--- src/rtl/mul_dot_sched.sv ---
`default_nettype none
// ============================================================================
//  Module      : mul_dot_sched
//  Description : Signed dot-product sequencer. Streams operand pairs from two
//                operand RAMs into the shared 17-bit pipelined multiplier and
//                accumulates the products with saturation into one result per
//                command, returned over a valid/ready handshake.
//  Revision    : 1.0 - initial release
// ============================================================================
module mul_dot_sched #(
  parameter int ADDR_W  = 10,
  parameter int MUL_LAT = 10,
  parameter int RD_LAT  = 1,
  parameter int ACC_W   = 44
) (
  input  logic              clk,
  input  logic              rst_n,
  input  logic              cmd_valid,
  output logic              cmd_ready,
  input  logic [ADDR_W-1:0] cmd_base_a,
  input  logic [ADDR_W-1:0] cmd_base_b,
  input  logic [ADDR_W-1:0] cmd_len,
  input  logic              abort,
  output logic              ram_rd_en,
  output logic [ADDR_W-1:0] ram_addr_a,
  output logic [ADDR_W-1:0] ram_addr_b,
  input  logic [16:0]       ram_dout_a,
  input  logic [16:0]       ram_dout_b,
  output logic              mul_enable,
  output logic              mul_start,
  output logic [16:0]       mul_a,
  output logic [16:0]       mul_b,
  input  logic [31:0]       mul_data,
  output logic              res_valid,
  input  logic              res_ready,
  output logic [ACC_W-1:0]  res_data,
  output logic              res_sat,
  output logic              busy
);

  localparam logic [ACC_W-1:0] ACC_MAX = {1'b0, {(ACC_W-1){1'b1}}};
  localparam logic [ACC_W-1:0] ACC_MIN = {1'b1, {(ACC_W-1){1'b0}}};

  typedef enum logic [1:0] {
    S_IDLE  = 2'd0,
    S_ISSUE = 2'd1,
    S_DRAIN = 2'd2,
    S_DONE  = 2'd3
  } state_t;

  state_t              state_q, state_d;
  logic [ADDR_W-1:0]   base_a_q, base_a_d;
  logic [ADDR_W-1:0]   base_b_q, base_b_d;
  logic [ADDR_W-1:0]   len_q, len_d;
  logic [ADDR_W-1:0]   k_q, k_d;
  logic [ADDR_W-1:0]   acc_cnt_q, acc_cnt_d;
  logic [RD_LAT-1:0]   rd_pipe_q, rd_pipe_d;
  logic                op_vld_q, op_vld_d;
  logic [MUL_LAT-1:0]  tag_q, tag_d;
  logic [16:0]         mul_a_q, mul_a_d;
  logic [16:0]         mul_b_q, mul_b_d;
  logic [ACC_W-1:0]    acc_q, acc_d;
  logic                sat_q, sat_d;
  logic [ACC_W:0]      sum_w;

  // The multiplier's sign-magnitude stage has no +65536, so -65536 is
  // pulled in by one LSB.
  function automatic logic [16:0] clamp_op(input logic [16:0] v);
    return (v == 17'h10000) ? 17'h10001 : v;
  endfunction

  assign mul_a    = mul_a_q;
  assign mul_b    = mul_b_q;
  assign res_data = acc_q;
  assign res_sat  = sat_q;

  // One guard bit above the accumulator exposes signed overflow.
  assign sum_w = {acc_q[ACC_W-1], acc_q} + {{(ACC_W+1-32){mul_data[31]}}, mul_data};

  // Next-state, datapath and output decode.
  always_comb begin
    state_d    = state_q;
    base_a_d   = base_a_q;
    base_b_d   = base_b_q;
    len_d      = len_q;
    k_d        = k_q;
    acc_cnt_d  = acc_cnt_q;
    acc_d      = acc_q;
    sat_d      = sat_q;

    cmd_ready  = (state_q == S_IDLE);
    busy       = (state_q != S_IDLE);
    res_valid  = (state_q == S_DONE);
    ram_rd_en  = (state_q == S_ISSUE) && !abort;
    ram_addr_a = ram_rd_en ? (base_a_q + k_q) : '0;
    ram_addr_b = ram_rd_en ? (base_b_q + k_q) : '0;
    mul_enable = ((state_q == S_ISSUE) || (state_q == S_DRAIN)) && !abort;
    mul_start  = mul_enable;

    // Read strobe travels RD_LAT stages to mark when RAM data is valid;
    // operands are registered on that cycle and tagged for the multiplier.
    rd_pipe_d  = (rd_pipe_q << 1) | RD_LAT'(ram_rd_en);
    op_vld_d   = rd_pipe_q[RD_LAT-1];
    mul_a_d    = rd_pipe_q[RD_LAT-1] ? clamp_op(ram_dout_a) : '0;
    mul_b_d    = rd_pipe_q[RD_LAT-1] ? clamp_op(ram_dout_b) : '0;
    tag_d      = (tag_q << 1) | MUL_LAT'(op_vld_q);

    // A tag emerging from the pipe means mul_data holds a wanted product.
    if (tag_q[MUL_LAT-1]) begin
      acc_cnt_d = acc_cnt_q + ADDR_W'(1);
      if (sum_w[ACC_W] != sum_w[ACC_W-1]) begin
        acc_d = sum_w[ACC_W] ? ACC_MIN : ACC_MAX;
        sat_d = 1'b1;
      end else begin
        acc_d = sum_w[ACC_W-1:0];
      end
    end

    case (state_q)
      S_IDLE: begin
        if (cmd_valid && !abort) begin
          base_a_d  = cmd_base_a;
          base_b_d  = cmd_base_b;
          len_d     = cmd_len;
          k_d       = '0;
          acc_cnt_d = '0;
          acc_d     = '0;
          sat_d     = 1'b0;
          state_d   = (cmd_len == '0) ? S_DONE : S_ISSUE;
        end
      end
      S_ISSUE: begin
        k_d = k_q + ADDR_W'(1);
        if (k_q == len_q - ADDR_W'(1)) state_d = S_DRAIN;
      end
      S_DRAIN: begin
        if (tag_q[MUL_LAT-1] && (acc_cnt_d == len_q)) state_d = S_DONE;
      end
      S_DONE: begin
        if (res_ready) state_d = S_IDLE;
      end
      default: state_d = S_IDLE;
    endcase

    // Abort wins over everything, including a coincident result handshake.
    if (abort && (state_q != S_IDLE)) begin
      state_d   = S_IDLE;
      rd_pipe_d = '0;
      op_vld_d  = 1'b0;
      mul_a_d   = '0;
      mul_b_d   = '0;
      tag_d     = '0;
      acc_d     = '0;
      acc_cnt_d = '0;
      k_d       = '0;
      sat_d     = 1'b0;
    end
  end

  // State and datapath registers.
  always_ff @(posedge clk or negedge rst_n) begin
    if (!rst_n) begin
      state_q   <= S_IDLE;
      base_a_q  <= '0;
      base_b_q  <= '0;
      len_q     <= '0;
      k_q       <= '0;
      acc_cnt_q <= '0;
      rd_pipe_q <= '0;
      op_vld_q  <= 1'b0;
      tag_q     <= '0;
      mul_a_q   <= '0;
      mul_b_q   <= '0;
      acc_q     <= '0;
      sat_q     <= 1'b0;
    end else begin
      state_q   <= state_d;
      base_a_q  <= base_a_d;
      base_b_q  <= base_b_d;
      len_q     <= len_d;
      k_q       <= k_d;
      acc_cnt_q <= acc_cnt_d;
      rd_pipe_q <= rd_pipe_d;
      op_vld_q  <= op_vld_d;
      tag_q     <= tag_d;
      mul_a_q   <= mul_a_d;
      mul_b_q   <= mul_b_d;
      acc_q     <= acc_d;
      sat_q     <= sat_d;
    end
  end

endmodule
`default_nettype wire
--- config.mk ---
export PLATFORM = asap7
export DESIGN_NAME = mul_dot_sched
export DESIGN_NICKNAME = d
export VERILOG_FILES = /design/src/rtl/mul_dot_sched.sv
export SDC_FILE = /design/constraint.sdc
export NUM_CORES = 1
export LEC_CHECK = 0
export ABC_AREA = 1
export BUFFER_PORTS_ARGS = -buffer_cell BUFx2_ASAP7_75t_R
export CORE_MARGIN = 3
export CORE_UTILIZATION = 53
export CORNER = WC
export DETAILED_ROUTE_END_ITERATION = 7
export PLACE_DENSITY = 0.79
export SYNTH_ARGS = -nofsm -noshare
export SYNTH_HDL_FRONTEND = slang
export SYNTH_SLANG_ARGS = --single-unit
--- constraint.sdc ---
# times in ps, capacitances in fF
create_clock -name clk -period 790 [get_ports clk]
set_input_delay 39.5 -clock clk [delete_from_list [all_inputs] [get_ports clk]]
set_output_delay 39.5 -clock clk [all_outputs]
set_load 2 [all_outputs]
==> metrics.csv <==
metric,value,unit
status,"complete, but fails checks",
failing checks,setup timing,
CTS root buf,BUFx4,
IO Count,206,
post-synthesis async set-or-reset flop share,1.00,
kind of critical path,register to output port,
dpl ws,25.8,ps
GR Util All Layers,0.100,
worst-path cell chain,"OR2x2, FAx1, INVx1, FAx1, FAx1, INVx1, FAx1, NOR2x1, OR3x1, AND3x1, INVx1, AO22x2, AOI21x1, OA21x2, BUFx6f",
Max Buffers Root-to-Sink,2,
clk slew on worst S/H paths,26,ps
Leak Pwr,2570,nW
initial DRC count,285,
WL/cell,2.29,um
Yosys reg bits,143,
DR DRC count,0,
Netlist Area Pre-Place,170,um^2
Placer Congestion,0.577,
setup violators final,4,
Synth area leader,DFFASRHQNx1,
diode count,0,
final period utilization,1.04,
sw frac,0.437,
Max IR drop VDD,0.00163,V
Max Fclk,1.21,GHz
core box area,314,um^2
fin util,0.684,
worst min-delay path category,input pin to asynchronous set/reset pin,
combinational cell fraction of total power,0.554,
CP max-delay cell,DFFASRHQNx1,
Ys Warns,1,
hpwl dp,3.39,mm
H-tree Lvls,4,
Vias,14500,
dpl cells,1851,
Worst Setup End Kind,output port,
final instance area,215,um^2
Yosys cell types,42,
vias in the first global route,13600,
total grt overflow,0,
clock latency on the worst-skew pair,127,ps
M3 usage,0.202,
synthesized area per cell,0.121,um^2
CTS tree,built,
CP arrival,784,ps
clk sink count,143,
Worst slew margin,0.219,
clock skew,9.29,ps
GR Layer Usage M4,0.0641,
fin cells,2113,
Final ANT Viol Nets,0,
CP Launch Type,register,
most numerous cell on the critical path,FAx1,
Reg area,54.2,um^2
First-pass DRT Iterations,4,
top_reg_cell synth,DFFASRHQNx1,
Pint,0.464,mW
setup ws final,-33.6,ps
Chip Width,23.9,um
largest net degree at the start of global routing,75,
Area growth syn-to-layout,26.0,%
switching power,0.362,mW
top-area cell type share of the netlist area,0.318,
largest cells by area after synthesis,"DFFASRHQNx1 (32%), AO21x1 (8.4%), NOR2x1 (7.5%)",
share of cells above drive strength 1,0.393,
Cell Rows,65,
Power Density,3860,nW/um^2
hold slack,2.62,ps
Post-Place Cell Area,192,um^2
M2 usage,0.201,
CP Max Fanout,4,
Die ar.,572,um^2
Post-Syn Instances,1404,
grt peak-use layer,M3,
clock period minus worst slack,824,ps
max_cap viols,0,
Die Ht,23.9,um
number of buffers created by CTS,17,
Final Max Slew Viols,0,
"wirelength, routed",4.83,mm
Initial Util,0.543,
fillers,1461,
Worst-Margin Slew,250,ps
Clock Power Share,0.192,
PortBufs,205,
Multi-input gate area,99.9,um^2
register area share after synthesis,0.318,
Seq pwr share,0.254,
# nets final,2081,
Worst path max stage delay,109,ps
Via-to-Cell Ratio,6.88,
RSZ-0062 raised after global routing,true,
final hold vios,0,
Critical Path RT,751,ps
global-route wire length before repair,7.29,mm
==> flip-flops by register name, indices dropped and copies added (netlist names) <==
register and count:
rd_pipe_q 1, mul_b 17, op_vld_q 1, base_b_q 10, len_q 10, state_q 2
mul_a 17, res_sat 1, base_a_q 10, tag_q 10, k_q 10, acc_cnt_q 10
res_data 44
==> worst paths after layout <==
check	slack, ps	cells after the start	from	to
setup / recovery	-34	15	k_q[0]	ram_addr_b[9]
hold / removal	3	4	rst_n	res_data[21]
setup reg to reg	31	13	res_data[28]	res_data[3]
hold reg to reg	72	1	tag_q[3]	tag_q[4]
max in group asynchronous	697	4	rst_n	res_data[39]
min in group clk	6	5	mul_data[24]	res_data[24]
==> per-stage QoR <==
step	setup TNS (ps)	power [mW]
after floorplan	0	0.549
after global placement	0	0.617
after detailed placement	0	0.621
after CTS	-54.5	0.816
after global routing	-224	0.858
final	-78.1	0.828
==> what timing repair did <==
action,in CTS,in global routing
pin swaps,20,14
setup endpoints to repair,6,7
endpoints found under the hold margin,146,0
cloned,0,0
hold buffers,206,0
setup buffers,13,12
==> layout make-up <==
cell class	count	area share
clock buffers	19	0.0169
well taps	130	0.0177
clock inverters	13	0.00795
tie cells	143	0.0292
repair buffers	453	0.157
flip-flops and latches	143	0.253
multi-input cells	955	0.466
inverters	257	0.0536
==> cells by family (layout without fill, tap and decap cells) <==
logic type,after synthesis,count (layout),synth area share
simple gates,485,485,0.270
compound gates,376,376,0.228
buf+inv,305,742,0.0950
flops,143,143,0.318
xor+xnor,68,68,0.0642
fa+ha+maj,26,26,0.0243
other cells,1,143,0.000257
==> worst max-delay path, delay by kind of cell (launching register included) <==
family / cells / cell delay (ps)
fa+ha+maj: 4 / 173
compound gates: 3 / 104
buf+inv: 4 / 111
simple gates: 4 / 160
flops: 1 / 109
==> layout by cell type, fill, tap and decap left out, types with 6 or more instances in the layout <==
| master | n |
|---|---|
| DFFASRHQNx1 | 143 |
| MAJx2 | 16 |
| OAI21x1 | 67 |
| OR3x1 | 27 |
| INVx2 | 15 |
| BUFx10 | 16 |
| XOR2x2 | 42 |
| TIEHIx1 | 143 |
| XNOR2x2 | 24 |
| INVx1 | 241 |
| OA21x2 | 32 |
| NOR3x1 | 7 |
| OR4x1 | 6 |
| BUFx3 | 8 |
| AND3x1 | 36 |
| AND2x2 | 140 |
| NAND2x1 | 79 |
| FAx1 | 10 |
| BUFx2 | 440 |
| AOI21x1 | 104 |
| NAND3x1 | 17 |
| NOR2x1 | 146 |
| NOR2x2 | 7 |
| AO21x1 | 164 |
==> cell usage after synthesis (2+ instances only) <==
| library cell | n |
|---|---|
| AO32x1 | 2 |
| OR4x1 | 6 |
| OA211x2 | 2 |
| BUFx4f | 2 |
| AO22x1 | 2 |
| OA21x2 | 32 |
| NOR2x1 | 146 |
| NOR3x1 | 7 |
| AND2x4 | 3 |
| NAND2x1 | 79 |
| INVx1 | 244 |
| INVx2 | 12 |
| XOR2x2 | 42 |
| BUFx2 | 40 |
| NOR2x2 | 7 |
| NAND3x2 | 3 |
| NAND3x1 | 17 |
| OAI21x1 | 67 |
| AND3x1 | 36 |
| DFFASRHQNx1 | 143 |
| MAJx2 | 16 |
| BUFx12f | 6 |
| OR3x1 | 27 |
| AOI21x1 | 104 |
| OR2x2 | 3 |
| XNOR2x2 | 24 |
| AND2x2 | 140 |
| AO21x1 | 164 |
| NAND2x2 | 3 |
| FAx1 | 10 |
| OR5x1 | 4 |
==> layer usage <==
| layer | share of wire | wire length [um] |
|---|---|---|
| M7 | 0 | 0 |
| M6 | 0 | 0 |
| M5 | 0.039 | 189 |
| M4 | 0.18 | 876 |
| M3 | 0.47 | 2280 |
| M2 | 0.31 | 1490 |
==> power groups by stage <==
stage,Sequential [mW],Clock [mW],Combinational (mW)
after floorplan,0.200,0,0.350
after global placement,0.212,0,0.405
after detailed placement,0.212,0,0.409
after CTS,0.208,0.158,0.450
after global routing,0.212,0.165,0.480
final,0.210,0.159,0.459
Power figures use the tool's default switching activity.
